File: src/rtl/mips_core_pkg.sv
// Shared core types: physical register handle, map size and commit-map FSM states.
package mips_core_pkg;

  localparam int PHYS_REG_BITS      = 6;
  localparam int COMMIT_MAP_ENTRIES = 32;

  typedef logic [PHYS_REG_BITS-1:0] MipsReg;

  typedef enum logic {
    IDLE,
    RESTORE
  } commit_map_state_t;

endpackage

File: src/rtl/commit_map_if.sv
// Retirement writeback stream and hazard control bundles consumed by commit_map.
interface issue_ifc;
  import mips_core_pkg::*;

  logic       issue;
  logic [4:0] logical_address;
  MipsReg     physical_addr;

  modport in  (input  issue, logical_address, physical_addr);
  modport out (output issue, logical_address, physical_addr);
endinterface

interface hazard_control_ifc;
  logic stall;
  logic flush;

  modport in  (input  stall, flush);
  modport out (output stall, flush);
endinterface

File: src/rtl/commit_free_fifo.sv
// Small FIFO of freed physical registers; pointers carry an extra wrap bit for full/empty.
module commit_free_fifo #(
  parameter int  DEPTH  = 4,
  parameter type elem_t = mips_core_pkg::MipsReg
) (
  input  logic  clk,
  input  logic  rst_n,
  input  logic  push,
  input  elem_t push_data,
  input  logic  pop,
  output elem_t head,
  output logic  full,
  output logic  empty
);

  localparam int AW = $clog2(DEPTH);

  logic [AW:0] wr_ptr;
  logic [AW:0] rd_ptr;
  elem_t       mem [DEPTH];

  always_ff @(posedge clk or negedge rst_n) begin
    if (!rst_n) begin
      wr_ptr <= '0;
      rd_ptr <= '0;
    end else begin
      if (push) wr_ptr <= wr_ptr + 1'b1;
      if (pop)  rd_ptr <= rd_ptr + 1'b1;
    end
  end

  // NOTE: storage is deliberately not reset; the pointers alone define validity and empty gates the head.
  always_ff @(posedge clk) begin
    if (push) mem[wr_ptr[AW-1:0]] <= push_data;
  end

  assign empty = (wr_ptr == rd_ptr);
  assign full  = (wr_ptr[AW] != rd_ptr[AW]) && (wr_ptr[AW-1:0] == rd_ptr[AW-1:0]);

  always_comb begin
    head = '0;
    if (!empty) head = mem[rd_ptr[AW-1:0]];
  end

endmodule

File: src/rtl/commit_map.sv
// Committed logical->physical map: retires writebacks, frees displaced registers, replays on flush.
// Optional COMMIT_MAP_STATS_EN adds stat_commits / stat_frees counters.
module commit_map
  import mips_core_pkg::*;
#(
  parameter int FREE_DEPTH = 4
) (
  input  logic       clk,
  input  logic       rst_n,
  hazard_control_ifc.in i_hc,
  issue_ifc.in       i_wb,
  output logic       commit_ready,
  output logic       free_valid,
  output MipsReg     free_preg,
  input  logic       free_ready,
  output logic       restore_valid,
  output logic [4:0] restore_logical,
  output MipsReg     restore_physical,
  output logic       restore_busy
`ifdef COMMIT_MAP_STATS_EN
  ,
  output logic [31:0] stat_commits,
  output logic [31:0] stat_frees
`endif
);

  commit_map_state_t state, state_next;
  logic [4:0]        idx_next;
  MipsReg            map [COMMIT_MAP_ENTRIES];

  logic   fifo_full;
  logic   fifo_empty;
  logic   pop;
  logic   accept;
  logic   map_we;
  logic   push;
  logic   flush_take;
  MipsReg old_preg;

  assign pop        = free_valid && free_ready;
  assign flush_take = i_hc.flush && !i_hc.stall;
  assign old_preg   = map[i_wb.logical_address];

  // Flush wins over a same-cycle commit, so it is folded into commit_ready.
  assign commit_ready = rst_n && (state == IDLE) && !i_hc.stall && !i_hc.flush
                        && (!fifo_full || pop);
  assign accept = i_wb.issue && commit_ready;
  assign map_we = accept && (i_wb.logical_address != 5'd0);
  assign push   = map_we && (old_preg != i_wb.physical_addr);

  // NOTE: every combinational output gets a default first so no path can infer a latch.
  always_comb begin
    state_next = state;
    idx_next   = '0;
    case (state)
      IDLE: begin
        if (flush_take) state_next = RESTORE;
      end
      RESTORE: begin
        if (flush_take) begin
          idx_next = '0;
        end else if (restore_logical == 5'(COMMIT_MAP_ENTRIES - 1)) begin
          state_next = IDLE;
        end else begin
          idx_next = restore_logical + 5'd1;
        end
      end
      default: state_next = IDLE;
    endcase
  end

  always_ff @(posedge clk or negedge rst_n) begin
    if (!rst_n) begin
      state            <= IDLE;
      restore_valid    <= 1'b0;
      restore_busy     <= 1'b0;
      restore_logical  <= '0;
      restore_physical <= '0;
    end else begin
      state            <= state_next;
      restore_valid    <= (state_next == RESTORE);
      restore_busy     <= (state_next == RESTORE);
      restore_logical  <= (state_next == RESTORE) ? idx_next : '0;
      restore_physical <= (state_next == RESTORE) ? map[idx_next] : '0;
    end
  end

  // The map is architectural state: reset must restore the identity mapping.
  always_ff @(posedge clk or negedge rst_n) begin
    if (!rst_n) begin
      for (int i = 0; i < COMMIT_MAP_ENTRIES; i++) map[i] <= MipsReg'(i);
    end else if (map_we) begin
      map[i_wb.logical_address] <= i_wb.physical_addr;
    end
  end

  commit_free_fifo #(
    .DEPTH  (FREE_DEPTH),
    .elem_t (MipsReg)
  ) u_free_fifo (
    .clk       (clk),
    .rst_n     (rst_n),
    .push      (push),
    .push_data (old_preg),
    .pop       (pop),
    .head      (free_preg),
    .full      (fifo_full),
    .empty     (fifo_empty)
  );

  assign free_valid = !fifo_empty;

`ifdef COMMIT_MAP_STATS_EN
  always_ff @(posedge clk or negedge rst_n) begin
    if (!rst_n) begin
      stat_commits <= '0;
      stat_frees   <= '0;
    end else begin
      if (accept) stat_commits <= stat_commits + 32'd1;
      if (pop)    stat_frees   <= stat_frees + 32'd1;
    end
  end
`endif

endmodule

File: src/flat_wrapper.sv
// flat-port wrapper written by rule: the top's interface ports become plain ports
module commit_map_flat import mips_core_pkg::*;
#(
  parameter int FREE_DEPTH = 4
)
  (clk, rst_n, commit_ready, free_valid, free_preg, free_ready, restore_valid, restore_logical, restore_physical, restore_busy, i_hc_stall, i_hc_flush, i_wb_issue, i_wb_logical_address, i_wb_physical_addr);
  hazard_control_ifc i_hc_i ();
  issue_ifc i_wb_i ();
  input  logic clk;
  input  logic rst_n;
  output logic commit_ready;
  output logic free_valid;
  output MipsReg free_preg;
  input  logic free_ready;
  output logic restore_valid;
  output logic [4:0] restore_logical;
  output MipsReg restore_physical;
  output logic restore_busy;
  input wire logic [$bits(i_hc_i.stall)-1:0] i_hc_stall;
  input wire logic [$bits(i_hc_i.flush)-1:0] i_hc_flush;
  input wire logic [$bits(i_wb_i.issue)-1:0] i_wb_issue;
  input wire logic [$bits(i_wb_i.logical_address)-1:0] i_wb_logical_address;
  input wire logic [$bits(i_wb_i.physical_addr)-1:0] i_wb_physical_addr;
  assign i_hc_i.stall = i_hc_stall;
  assign i_hc_i.flush = i_hc_flush;
  assign i_wb_i.issue = i_wb_issue;
  assign i_wb_i.logical_address = i_wb_logical_address;
  assign i_wb_i.physical_addr = i_wb_physical_addr;
  commit_map #(.FREE_DEPTH(FREE_DEPTH)) u_core (.clk(clk), .rst_n(rst_n), .i_hc(i_hc_i), .i_wb(i_wb_i), .commit_ready(commit_ready), .free_valid(free_valid), .free_preg(free_preg), .free_ready(free_ready), .restore_valid(restore_valid), .restore_logical(restore_logical), .restore_physical(restore_physical), .restore_busy(restore_busy));
endmodule
File: config.mk
export PLATFORM = ihp-sg13g2
export DESIGN_NAME = commit_map_flat
export DESIGN_NICKNAME = d
export VERILOG_FILES = /design/src/rtl/mips_core_pkg.sv /design/src/rtl/commit_map_if.sv /design/src/rtl/commit_free_fifo.sv /design/src/rtl/commit_map.sv /design/src/flat_wrapper.sv
export SDC_FILE = /design/constraint.sdc
export NUM_CORES = 1
export LEC_CHECK = 0
export BUFFER_PORTS_ARGS = -buffer_cell sg13g2_buf_2
export CAP_MARGIN = 10
export CELL_PAD_IN_SITES_DETAIL_PLACEMENT = 1
export CELL_PAD_IN_SITES_GLOBAL_PLACEMENT = 1
export CORE_MARGIN = 20
export CORE_UTILIZATION = 43
export CTS_CLUSTER_SIZE = 5
export DETAILED_ROUTE_END_ITERATION = 10
export PLACE_DENSITY_LB_ADDON = 0.05
export SLEW_MARGIN = 30
export SYNTH_ARGS = -nofsm -noshare
export SYNTH_HDL_FRONTEND = slang
export SYNTH_SLANG_ARGS = --single-unit
File: constraint.sdc
create_clock -name clk -period 4.4 [get_ports clk]
set_input_delay 0 -clock clk [delete_from_list [all_inputs] [get_ports clk]]
set_output_delay 0 -clock clk [all_outputs]
set_load 0.02 [all_outputs]
Word-level counts from Yosys, hierarchy flattened --
Memory sizes are Yosys's and may differ from the RTL's. Index checks and enable logic that the tools add are counted.
Cells by class: $lt $le $gt $ge 3, add/subtract/negate cells 3, multiplexer cells 21, shift operators 0, bitwise gates (word level) 3, reductions and logical operators 17, div/mod/pow operators 0, $mul 0, equality and inequality tests 5
Operators with widths (count):
- $bwmux W192 | 1
- $bmux W6 S5 | 2
- $mux W6 | 7
- $demux W6 S5 | 1
- $mux W5 | 4
- $ge A6 B6 Y1 const B | 2
- $not A5 Y6 | 2
- $logic_and A1 B1 Y1 | 11
- $add A3 B1 Y3 const B | 2
- $lt A6 B1 Y1 const B | 1
- $ne A6 B6 Y1 | 1
- $add A5 B1 Y5 const B | 1
- $eq A5 B5 Y1 const B | 1
- $mux W1 | 5
- $reduce_bool A5 Y1 | 1
- $logic_not A1 Y1 | 4
- $eq A3 B3 Y1 | 1
- $eq A2 B2 Y1 | 1
- $pmux W1 S2 | 1
- $logic_or A1 B1 Y1 | 1
- $ne A1 B1 Y1 | 1
- $not A1 Y1 | 1
Word-level totals: bits in writable memories 24, bits in latches 0, register bits after elaboration 210, bits in read-only memories 0, memories kept 1
Memories:
- u_core.u_free_fifo.mem | words 4, width 6, rd ports 1, clocked after memory_dff 0, write ports 1, RTL line commit_free_fifo.sv:20 | elem_t mem [DEPTH];

Longest topological paths before layout --
Gate-level depths: netlist of the first run.
depth after elaboration 10, depth in mapped cells 14

Hierarchy --
Synthesis of the first run repeated with hierarchy kept, for this count alone.
Unflattened totals: cell total of the unflattened synthesis 1072, area total of the unflattened synthesis 22742.5 um^2
Modules (own cells, without submodules):
- commit_map | sequential area each 9699.8 um^2, area each 20202.3 um^2, instances 1, cells an instance 979
- commit_free_fifo | sequential area each 1469.7 um^2, area each 2540.2 um^2, instances 1, cells an instance 93

Least setup slack after synthesis of the first run --
Ideal clock, no wire load.
kind register to register, start point register u_core.u_free_fifo.rd_ptr[0], end point memory u_core.u_free_fifo.mem[0][2] (netlist name), path buffers 2, path slack 2.487 ns, arrival time 1.791 ns, stages on the path, launching flop included 12, required time 4.278 ns, cell sequence dfrbpq_1 buf_4 xor2_1 nor4_1 nor4_1 and2_1 buf_2 nor2b_1 inv_1 or3_1 a21oi_2 mux2_1
On the way: word-level cells in the longest chain between the ends 10, elaborated cells between the ends (all ways) 13, classes of those cells eq/ne: 2; mux: 2; reduce/logical: 9
Ends and longest elaborated chain:
- start, declared | RTL line commit_free_fifo.sv:19 | logic [AW:0] rd_ptr;
- start signal, assigned | RTL line commit_free_fifo.sv:28 | if (pop) rd_ptr <= rd_ptr + 1'b1;
- $eq A3 B3 Y1 / $eq A2 B2 Y1 (equally long branches) | RTL line commit_free_fifo.sv:37, commit_free_fifo.sv:38
- $logic_not A1 Y1 / $logic_and A1 B1 Y1 (equally long branches) | RTL line commit_map.sv:111, commit_free_fifo.sv:38
- $logic_and A1 B1 Y1 / $logic_not A1 Y1 (equally long branches) | RTL line commit_map.sv:40, commit_map.sv:46
- $logic_or A1 B1 Y1 (*) | RTL line commit_map.sv:46 | && (!fifo_full || pop);
- $logic_and A1 B1 Y1 (*) | RTL line commit_map.sv:46
- net commit_ready | RTL line flat_wrapper.sv:11 | output logic commit_ready;
- $logic_and A1 B1 Y1 (*) | RTL line commit_map.sv:47 | assign accept = i_wb.issue && commit_ready;
- $logic_and A1 B1 Y1 (*) | RTL line commit_map.sv:48 | assign map_we = accept && (i_wb.logical_address != 5'd0);
- $logic_and A1 B1 Y1 (*) | RTL line commit_map.sv:49 | assign push = map_we && (old_preg != i_wb.physical_addr);
- $mux W1 (*) | RTL line commit_free_fifo.sv:34 | if (push) mem[wr_ptr[AW-1:0]] <= push_data;
- $mux W1 (not written as such) (*) | RTL line commit_free_fifo.sv:34
- end, declared | RTL line commit_free_fifo.sv:20
Mark *: on every way through the listed nets, which the timed path passes. The rest lies on a longest branch.

Worst setup path after layout of the first run --
start point register u_core.u_free_fifo.rd_ptr[0], end point register u_core.map[93] (netlist name)
On the way: word-level cells in the longest chain between the ends 7, elaborated cells between the ends (all ways) 10, classes of those cells eq/ne: 2; reduce/logical: 8
Ends and longest elaborated chain:
- $eq A3 B3 Y1 / $eq A2 B2 Y1 (equally long branches) | RTL line commit_free_fifo.sv:37, commit_free_fifo.sv:38
- $logic_not A1 Y1 / $logic_and A1 B1 Y1 (equally long branches) | RTL line commit_map.sv:111, commit_free_fifo.sv:38
- $logic_and A1 B1 Y1 / $logic_not A1 Y1 (equally long branches) | RTL line commit_map.sv:40, commit_map.sv:46
- $logic_or A1 B1 Y1 (*) | RTL line commit_map.sv:46
- $logic_and A1 B1 Y1 (*) | RTL line commit_map.sv:46
- $logic_and A1 B1 Y1 (*) | RTL line commit_map.sv:47
- $logic_and A1 B1 Y1 (*) | RTL line commit_map.sv:48
- end signal, assigned by index | RTL line commit_map.sv:93 | map[i_wb.logical_address] <= i_wb.physical_addr;
- end, declared | RTL line commit_map.sv:29 | MipsReg map [COMMIT_MAP_ENTRIES];
Every way passes the cells marked *; elsewhere a longest branch is shown, timed or not. A chain may end at the register's enable or synchronous reset.

==> impl_metrics.toml, run 1 <==
[floorplanning]
fp-row-count = 59
nWellTaps = 0
coreArea_sq_um = 51000
dieArea_sq_um = 72200
die_h_microns = 269
io_pins = 38
fp.dieW_microns = 269
initial_core_util_pct = 44.2

[sta]
drv_fanout = 0
maxSlewViolCount = 0
fin_crit_ns = 2.51
rsz0062_at_grt = "false"
max-slew-margin-rel_pct = 75.1
holdWs_ns = 0.0620
clock_skew_ns = 0.0109
hold_viol = 0
tightest_slew_ns = 0.625
setup_viol = 0
setup_tns_ns = 0
max_freq_mhz = 398
period_share_pct = 57.1

[final_layout]
drive_above_1_share_pct = 8.35
final_area_sq_um = 25400
multiInputGateArea_sq_um = 10000
final-seq-area_sq_um = 11200
layout_common_cells = "dfrbpq_1 (228), mux2_1 (160), buf_1 (117)"
final_nets = 1262
fillers = 3076
syn2layout_area_growth_pct = 12.6
antenna_cells = 0
mostFrequentLayoutCell = "dfrbpq_1"

[detailed_routing]
drt-total-wl_mm = 56.3
final_antenna_net_count = 0
routedWlPerCell_microns = 45.2
metal3_length_mm = 27.7
first_pass_iters = 4
metal4WireLength_mm = 1.16
drt_iter0_markers = 467
route.detailed.drc = 0
vias_per_cell = 7.23
vias = 9008
wl_metal2_mm = 27.4

[power_and_ir_drop]
total_power_mw = 6.29
p_leak_nw = 1680
ir_worst_vdd_uv = 5390
powerDensity_nw_per_um2 = 248

[clock_network]
cts.clk_slew.worst_paths_ns = 0.02
cts_tree = "built"
cts_buffers = 55
cts_setup_buffers = 0
cts.sinks = 228
htreeDepth = 3
cts_hold_buffers = 9
clk_path_buf_depth = 3
root_buffer = "buf_8"
ctsResizeCount = 0
insertion_delay_ns = 0.33

[yosys]
synth_area_sq_um = 22500
synth_compound_area_share_pct = 7.65
ys_seq_elements = 228
ys_types = 36
synth_comb_area_leader = "multiplexers"
synthXorXnorAreaFrac_pct = 1.16
synth_top_flop_cell = "dfrbpq_1"
synthCells = 1113
postSynthAreaPerCell_sq_um = 20.2
synthMuxAreaShare_pct = 24.6
yosysWarningCount = 1
ys_seq_area_share_pct = 49.6
synth_simple_gate_area_share_pct = 11.1

[setup_path]
reg2reg_slack_ns = 1.89
path_common_cell = "nor4_1"
critPathBufInv = 0
startpoint = "u_core.u_free_fifo.rd_ptr[0]"
critPathKind = "reg2reg"
max_stage_delay_ns = 0.67
crit_path_start_kind = "flop"
required_ns = 4.60
rr_startpoint = "u_core.u_free_fifo.rd_ptr[0]"
critical-path-top-delay-family = "simple AND/OR/NAND/NOR gates"
cp.arrival_ns = 2.71
crit_chain = "xor2_1, nor4_1, nor4_1, and2_1, nand3b_1, nor2_1, mux2_1"
path_max_fanout = 7
cpMaxStageDelayCell = "nor2_1"
worstSetupEndpointType = "flop"

[global_routing]
grt_pass1_vias = 9864
antenna_found_initial = 0
grt_usage_pct = 10.2
grt_first_pass_wirelength_mm = 81.9
overflow = 0
grt_max_degree = 9

[placed_design]
hpwlAfterDp_mm = 43.8
port_buffers = 37
place_congestion = 0.546
postPlaceCellArea_sq_um = 22800

[worst_hold_path]
hold_start = "i_wb_physical_addr[1]"
hp-class = "in2reg"

[run]
max_cap_viol_count = 0

[run_status]
status = "finished, final reports clean"
[synth_stat cells (all sizes together), types with 6 or more instances]
master / n / share of area [%]
nor2b: 11 / 0.44
mux2: 160 / 13
or3: 6 / 0.34
and2: 14 / 0.57
a22oi: 34 / 1.6
a21oi: 44 / 1.8
xnor2: 10 / 0.64
xor2: 8 / 0.52
dfrbpq: 228 / 50
nand3: 17 / 0.69
o21ai: 102 / 4.1
nor2: 72 / 2.3
inv: 48 / 1.2
nand4: 9 / 0.44
buf: 111 / 4.7
nand2b: 47 / 1.9
nand2: 96 / 3.1
or2: 10 / 0.40
mux4: 69 / 12
[tightest hold or removal path: stages]
cell     delay (ns)
buf_2          0.07
inv_1          0.18
o21ai_1        0.11
[logic make-up (layout without fill, tap and decap cells)]
kind of cell / after synthesis / count (layout)
other: 1 / 24
AND/OR/NAND/NOR: 297 / 297
buffers and inverters: 159 / 269
multiplexers: 229 / 229
AO/OA/AOI/OAI: 181 / 181
flip-flops: 228 / 228
XOR/XNOR: 18 / 18
[per-stage QoR]
stage	instances	utilization (%)	worst slack, ns
2_1_floorplan	1136	-	2.49
3_3_place_gp	1179	44.8	1.75
3_5_place_dp	1179	44.8	1.69
4_1_cts	1246	49.8	1.93
5_1_grt	1246	49.8	1.74
6_report	1246	49.8	1.89
[cell type report]
| cell class | instances | share of cell area, % |
|---|---|---|
| timing repair buffer | 163 | 5.25 |
| clock buffer | 57 | 9.43 |
| tie | 24 | 0.687 |
| sequential | 228 | 44.1 |
| clock inverter | 1 | 0.0286 |
| multi-input combinational | 725 | 39.5 |
| inverter | 48 | 1.06 |
[worst paths after layout]
kind | to | cells past startpoint
min reg2reg | u_core.map[128] | 2
max in group asynchronous | u_core.map[144] | 10
max | u_core.map[93] | 7
max reg2reg | u_core.map[93] | 7
min in group asynchronous | u_core.map[78] | 2
min | u_core.map[181] | 3
[report_power, final]
group,total (mW),switching (mW),internal [mW]
Sequential,2.88,0.0257,2.85
Clock,2.47,0.751,1.72
Combinational,0.937,0.405,0.531
Total,6.29,1.18,5.11
[metal layers]
metal / vias up / GRT usage [%] / share of wire (%)
Metal3: 160 / 18.0 / 49
Metal5: - / 0 / 0.0018
Metal2: 4439 / 23.4 / 49
Metal1: 4407 / - / -
Metal4: 2 / 0.0476 / 2.1
[registers in the layout, summed over array words and instances (netlist names)]
register,cells
u_core.restore_logical,5
u_core.restore_valid,1
u_core.u_free_fifo.rd_ptr,3
u_core.map,186
u_core.u_free_fifo.wr_ptr,3
u_core.u_free_fifo.mem,24
u_core.restore_physical,6
Power figures use the tool's default switching activity.
==> run 2: changes to the inputs <==
clock period = 2.6 ns   (was 4.4 ns; I/O delays follow)
==> run 2 against run 1 <==
Cell count rose by 2.4%. Hold slack got worse by 0.0080 ns. Register-to-register slack got worse by 1.4 ns. Wire length fell by 0.90%. Non-clock buffer count rose by 30. Cell area rose by 1.2%. Global-route usage fell by 0.18 points. Clock skew rose by 0.0033 ns.
==> impl_metrics.toml, run 2 (same netlist as run 1, synthesis figures left out) <==
[run_status]
status = "finished, final reports clean"

[global_routing]
grt_first_pass_wirelength_mm = 80.7
grt_pass1_vias = 9802
grt_busiest_layer = "Metal2"
use_metal2_pct = 22.8
antenna_found_initial = 0
grt_use_metal4_pct = 0.232
grt_max_degree = 9
overflow = 0
grt_usage_pct = 10.1
use_metal3_pct = 17.7

[setup_path]
worstSetupEndpointType = "flop"
required_ns = 2.79
reg2reg_slack_ns = 0.45
cp.arrival_ns = 2.34
critPathKind = "reg2reg"
ff2ff_path_depth = 8
r2r-end = "u_core.map[86]"
path_max_fanout = 7
rr_startpoint = "u_core.u_free_fifo.wr_ptr[0]"
crit_path_start_kind = "flop"

[clock_network]
root_buffer = "buf_8"
cts.clk_slew.worst_paths_ns = 0.03
cts_tree = "built"
cts_setup_buffers = 0
insertion_delay_ns = 0.32
htreeDepth = 3
cts_buffers = 55
cts.sinks = 228
clk_path_buf_depth = 3

[sta]
clock_skew_ns = 0.0142
max_freq_mhz = 466
max-slew-margin-rel_pct = 75.5
setup_viol = 0
fin_crit_ns = 2.15
drv_fanout = 0
rsz0062_at_grt = "false"
hold_viol = 0
fin_ws_ns = 0.455
setup_tns_ns = 0
maxSlewViolCount = 0
tightest_slew_ns = 0.614
period_share_pct = 82.5

[placed_design]
port_buffers = 37
postPlaceCellArea_sq_um = 23100
place_congestion = 0.511
hpwlAfterDp_mm = 43.7
dp_slack_ns = 0.279

[power_and_ir_drop]
ir_worst_vdd_uv = 11900
powerDensity_nw_per_um2 = 414
p_leak_nw = 1650

[detailed_routing]
route.detailed.drc = 0
drt-total-wl_mm = 55.8
routedWlPerCell_microns = 43.7
drt_iter0_markers = 408
vias_per_cell = 7.14
first_pass_iters = 5
final_antenna_net_count = 0
vias = 9112

[worst_hold_path]
hold_start = "i_wb_physical_addr[1]"
hold_end = "u_core.map[181]"
hold_depth = 3
hp-class = "in2reg"

[floorplanning]
initial_core_util_pct = 44.2
nWellTaps = 0
die_h_microns = 269
fp-row-count = 59
io_pins = 38
dieArea_sq_um = 72200
fp.dieW_microns = 269
coreArea_sq_um = 51000

[final_layout]
final-seq-area_sq_um = 11200
multiInputGateArea_sq_um = 10000
final_area_sq_um = 25700
final_nets = 1292
largest_reg_flops = 186
antenna_cells = 0
mostFrequentLayoutCell = "dfrbpq_1"
fillers = 3115
syn2layout_area_growth_pct = 14.0
layout_common_cells = "dfrbpq_1 (228), mux2_1 (160), buf_1 (128)"
largest-register = "u_core.map"
drive_above_1_share_pct = 9.64

[run]
max_cap_viol_count = 0
## run 2: layout make-up
type	count	area share (%)
inverters	48	1.05
flip-flops and latches	228	43.5
clock inverters	1	0.0283
multi-input cells	725	39.0
tie cells	24	0.679
repair buffers	193	6.37
clock buffers	57	9.31
## run 2: power by group
group | switching [mW] | internal (mW) | total, mW
combinational | 0.688 | 0.913 | 1.60
sequential | 0.0358 | 4.83 | 4.86
clock | 1.25 | 2.92 | 4.17
total | 1.97 | 8.65 | 10.6
## run 2: worst max path at each step
stage | cells past startpoint | to | from | slack (ns)
6_report | 8 | u_core.map[86] | u_core.u_free_fifo.wr_ptr[0] | 0.45
2_1_floorplan | 11 | u_core.u_free_fifo.mem[0][2] | u_core.u_free_fifo.rd_ptr[0] | 0.69
4_1_cts | 8 | u_core.map[87] | u_core.u_free_fifo.wr_ptr[0] | 0.48
5_1_grt | 8 | u_core.map[88] | u_core.u_free_fifo.wr_ptr[0] | 0.29
3_5_place_dp | 12 | u_core.u_free_fifo.mem[3][4] | i_wb_logical_address[0] | 0.28
3_3_place_gp | 12 | u_core.u_free_fifo.mem[3][2] | i_wb_logical_address[0] | 0.30
## run 2: timing repair
action | CTS | global route
resized for setup | 0 | 0
hold endpoints to repair | 21 | 0
hold buffers | 9 | 0
## run 2: per-layer routing
metal	routed length, microns	vias to the layer above
Metal5	63	-
Metal4	1320	5
Metal1	-	4477
Metal3	27500	159
Metal2	26900	4471
## run 2: worst max-delay path: stages (launching register included)
cell and delay [ns]:
dfrbpq_1 0.25, xor2_1 0.17, nor4_1 0.08, nor4_1 0.15, and2_1 0.25, nand2_1 0.44
nor2_1 0.17, buf_1 0.29, mux2_1 0.22
## run 2: metrics by stage
| stage | hold WS [ns] | total power, mW | util (%) | cells |
|---|---|---|---|---|
| 2_1_floorplan | 0.0700 | 6.11 | - | 1136 |
| 3_3_place_gp | 0.199 | 6.48 | 45.4 | 1209 |
| 3_5_place_dp | 0.202 | 6.49 | 45.4 | 1209 |
| 4_1_cts | 0.0548 | 10.7 | 50.3 | 1276 |
| 5_1_grt | 0.0619 | 10.9 | 50.3 | 1276 |
| 6_report | 0.0540 | 10.6 | 50.3 | 1276 |
==> run 3: changes to the inputs <==
clock period = 2 ns   (was 2.6 ns; I/O delays follow)
==> run 3 against run 2 <==
Count of clock-buffer cells in the layout did not move. Hold slack got worse by 0.028 ns. Sequential share of layout area fell by 0.88 points. Cell area rose by 2.1%. Via count rose by 1.0%. Cell count rose by 3.1%. Global-route usage rose by 0.17 points. Critical path type unchanged. Utilization rose by 1.0 points. Clock power rose by 30%. Worst setup slack got worse by 0.30 ns. Critical path depth rose by 3. Clock skew fell by 0.0043 ns.
==> impl_metrics.toml, run 3 (same netlist as run 1, synthesis figures left out) <==
[setup_path]
worstSetupEndpointType = "flop"
crit_path_start_kind = "flop"
path_max_fanout = 6
critPathKind = "reg2reg"
required_ns = 2.20
cp.arrival_ns = 2.05

[clock_network]
cts_buffers = 55
insertion_delay_ns = 0.33
htreeDepth = 3
cts_tree = "built"
cts.clk_slew.worst_paths_ns = 0.02
root_buffer = "buf_8"
clk_path_buf_depth = 3
cts.sinks = 228

[global_routing]
overflow = 0
grt_usage_pct = 10.2
use_metal2_pct = 23.0
use_metal3_pct = 18.2
grt_first_pass_wirelength_mm = 82.1
grt_pass1_vias = 10000
antenna_found_initial = 0
grt_use_metal4_pct = 0.137
grt_max_degree = 9
grt_busiest_layer = "Metal2"

[power_and_ir_drop]
clkPwrFrac_pct = 39.0
seq_power_share_pct = 45.5
switchingPower_mw = 2.58
p_leak_nw = 1630
internal_power_mw = 11.3
switching_share_pct = 18.6
powerDensity_nw_per_um2 = 530
combPwrFrac_pct = 15.4
ir_worst_vdd_uv = 9860

[detailed_routing]
final_antenna_net_count = 0
vias_per_cell = 7.00
drt_iter0_markers = 431
route.detailed.drc = 0
drt-total-wl_mm = 56.4
vias = 9206
routedWlPerCell_microns = 42.8
first_pass_iters = 5

[final_layout]
layout_common_cells = "dfrbpq_1 (228), mux2_1 (160), buf_1 (132)"
fin_util_pct = 51.4
largest-register = "u_core.map"
antenna_cells = 0
drive_above_1_share_pct = 12.8
final_nets = 1332
stdcell_count = 1316
largest_reg_flops = 186
mostFrequentLayoutCell = "dfrbpq_1"
syn2layout_area_growth_pct = 16.3

[sta]
max_freq_mhz = 541
maxSlewViolCount = 0
drv_fanout = 0
holdWs_ns = 0.0262
clock_skew_ns = 0.00985
fin_crit_ns = 1.85
period_share_pct = 92.5
setup_viol = 0
tightest_slew_ns = 0.408
fin_ws_ns = 0.151
rsz0062_at_grt = "false"
hold_viol = 0
max-slew-margin-rel_pct = 83.7

[worst_hold_path]
hp-class = "in2reg"

[placed_design]
port_buffers = 37
dp.cells = 1247
dp_slack_ns = -0.138
hpwlAfterDp_mm = 44.5
place_congestion = 0.535

[floorplanning]
initial_core_util_pct = 44.2
dieArea_sq_um = 72200
nWellTaps = 0
io_pins = 38
die_h_microns = 269
fp-row-count = 59
coreArea_sq_um = 51000
fp.dieW_microns = 269

[run_status]
status = "finished, final reports clean"

[run]
max_cap_viol_count = 0
run 3: changes by cell type in the layout (fill, tap and decap cells not counted), moves of 2 or more:
cell / before / now
nand2b_2: 1 / 3
buf_4: 4 / 8
buf_1: 128 / 132
buf_8: 11 / 20
nand2b_1: 46 / 44
dlygate4sd3_1: 9 / 7
buf_2: 50 / 75
run 3: final cells by class:
type | count | area, sq um
Clock buffer | 57 | 2390
Clock inverter | 1 | 7.26
Fill cell | 3095 | 24800
Inverter | 48 | 269
Multi-Input combinational cell | 725 | 10000
Sequential cell | 228 | 11200
Tie cell | 24 | 174
Timing Repair Buffer | 233 | 2130
run 3: critical path, stage by stage, from the launching register on:
cell      delay, ns
dfrbpq_1       0.20
nand2b_1       0.08
o21ai_1        0.12
a22oi_1        0.15
nand4_1        0.15
or4_1          0.25
xnor2_1        0.12
nor4_2         0.09
buf_2          0.13
buf_2          0.12
a21oi_2        0.15
mux2_1         0.17
run 3: worst paths after layout:
kind / startpoint / endpoint / slack (ns) / depth (start not counted)
hold / removal: i_wb_physical_addr[2] / u_core.map[62] / 0.03 / 4
hold reg to reg: u_core.map[56] / u_core.map[56] / 0.28 / 2
min in group asynchronous: rst_n / u_core.map[3] / 0.13 / 2
setup / recovery: u_core.map[168] / u_core.u_free_fifo.mem[0][2] / 0.15 / 11
max in group asynchronous: rst_n / u_core.map[170] / 0.83 / 6
setup reg to reg: u_core.map[168] / u_core.u_free_fifo.mem[0][2] / 0.15 / 11
run 3: power groups by stage:
stage	sequential, mW	clock [mW]	combinational [mW]
after floorplan	6.39	0	1.56
after detailed placement	6.37	0	2.13
after global routing	6.33	5.64	2.25
final	6.32	5.42	2.14
after global placement	6.36	0	2.12
after CTS	6.32	5.45	2.14
run 3: timing repair:
action,4_1_cts,5_1_grt
resized for setup,0,17
endpoints found under the setup margin,0,110
endpoints found under the hold margin,17,0
setup buffers,0,4
hold buffers,7,0
run 3: per-stage QoR:
stage / total power, mW / setup TNS [ns] / cell area, sq um
after floorplan: 7.95 / 0 / 22700
after global placement: 8.48 / -2.34 / 23600
after detailed placement: 8.49 / -2.28 / 23600
after CTS: 13.9 / 0 / 26100
after global routing: 14.2 / 0 / 26200
final: 13.9 / 0 / 26200
run 3: metal layers:
layer	vias up	wire (microns)
Metal1	4552	-
Metal2	4506	27400
Metal3	144	27800
Metal4	4	1100
Metal5	-	45
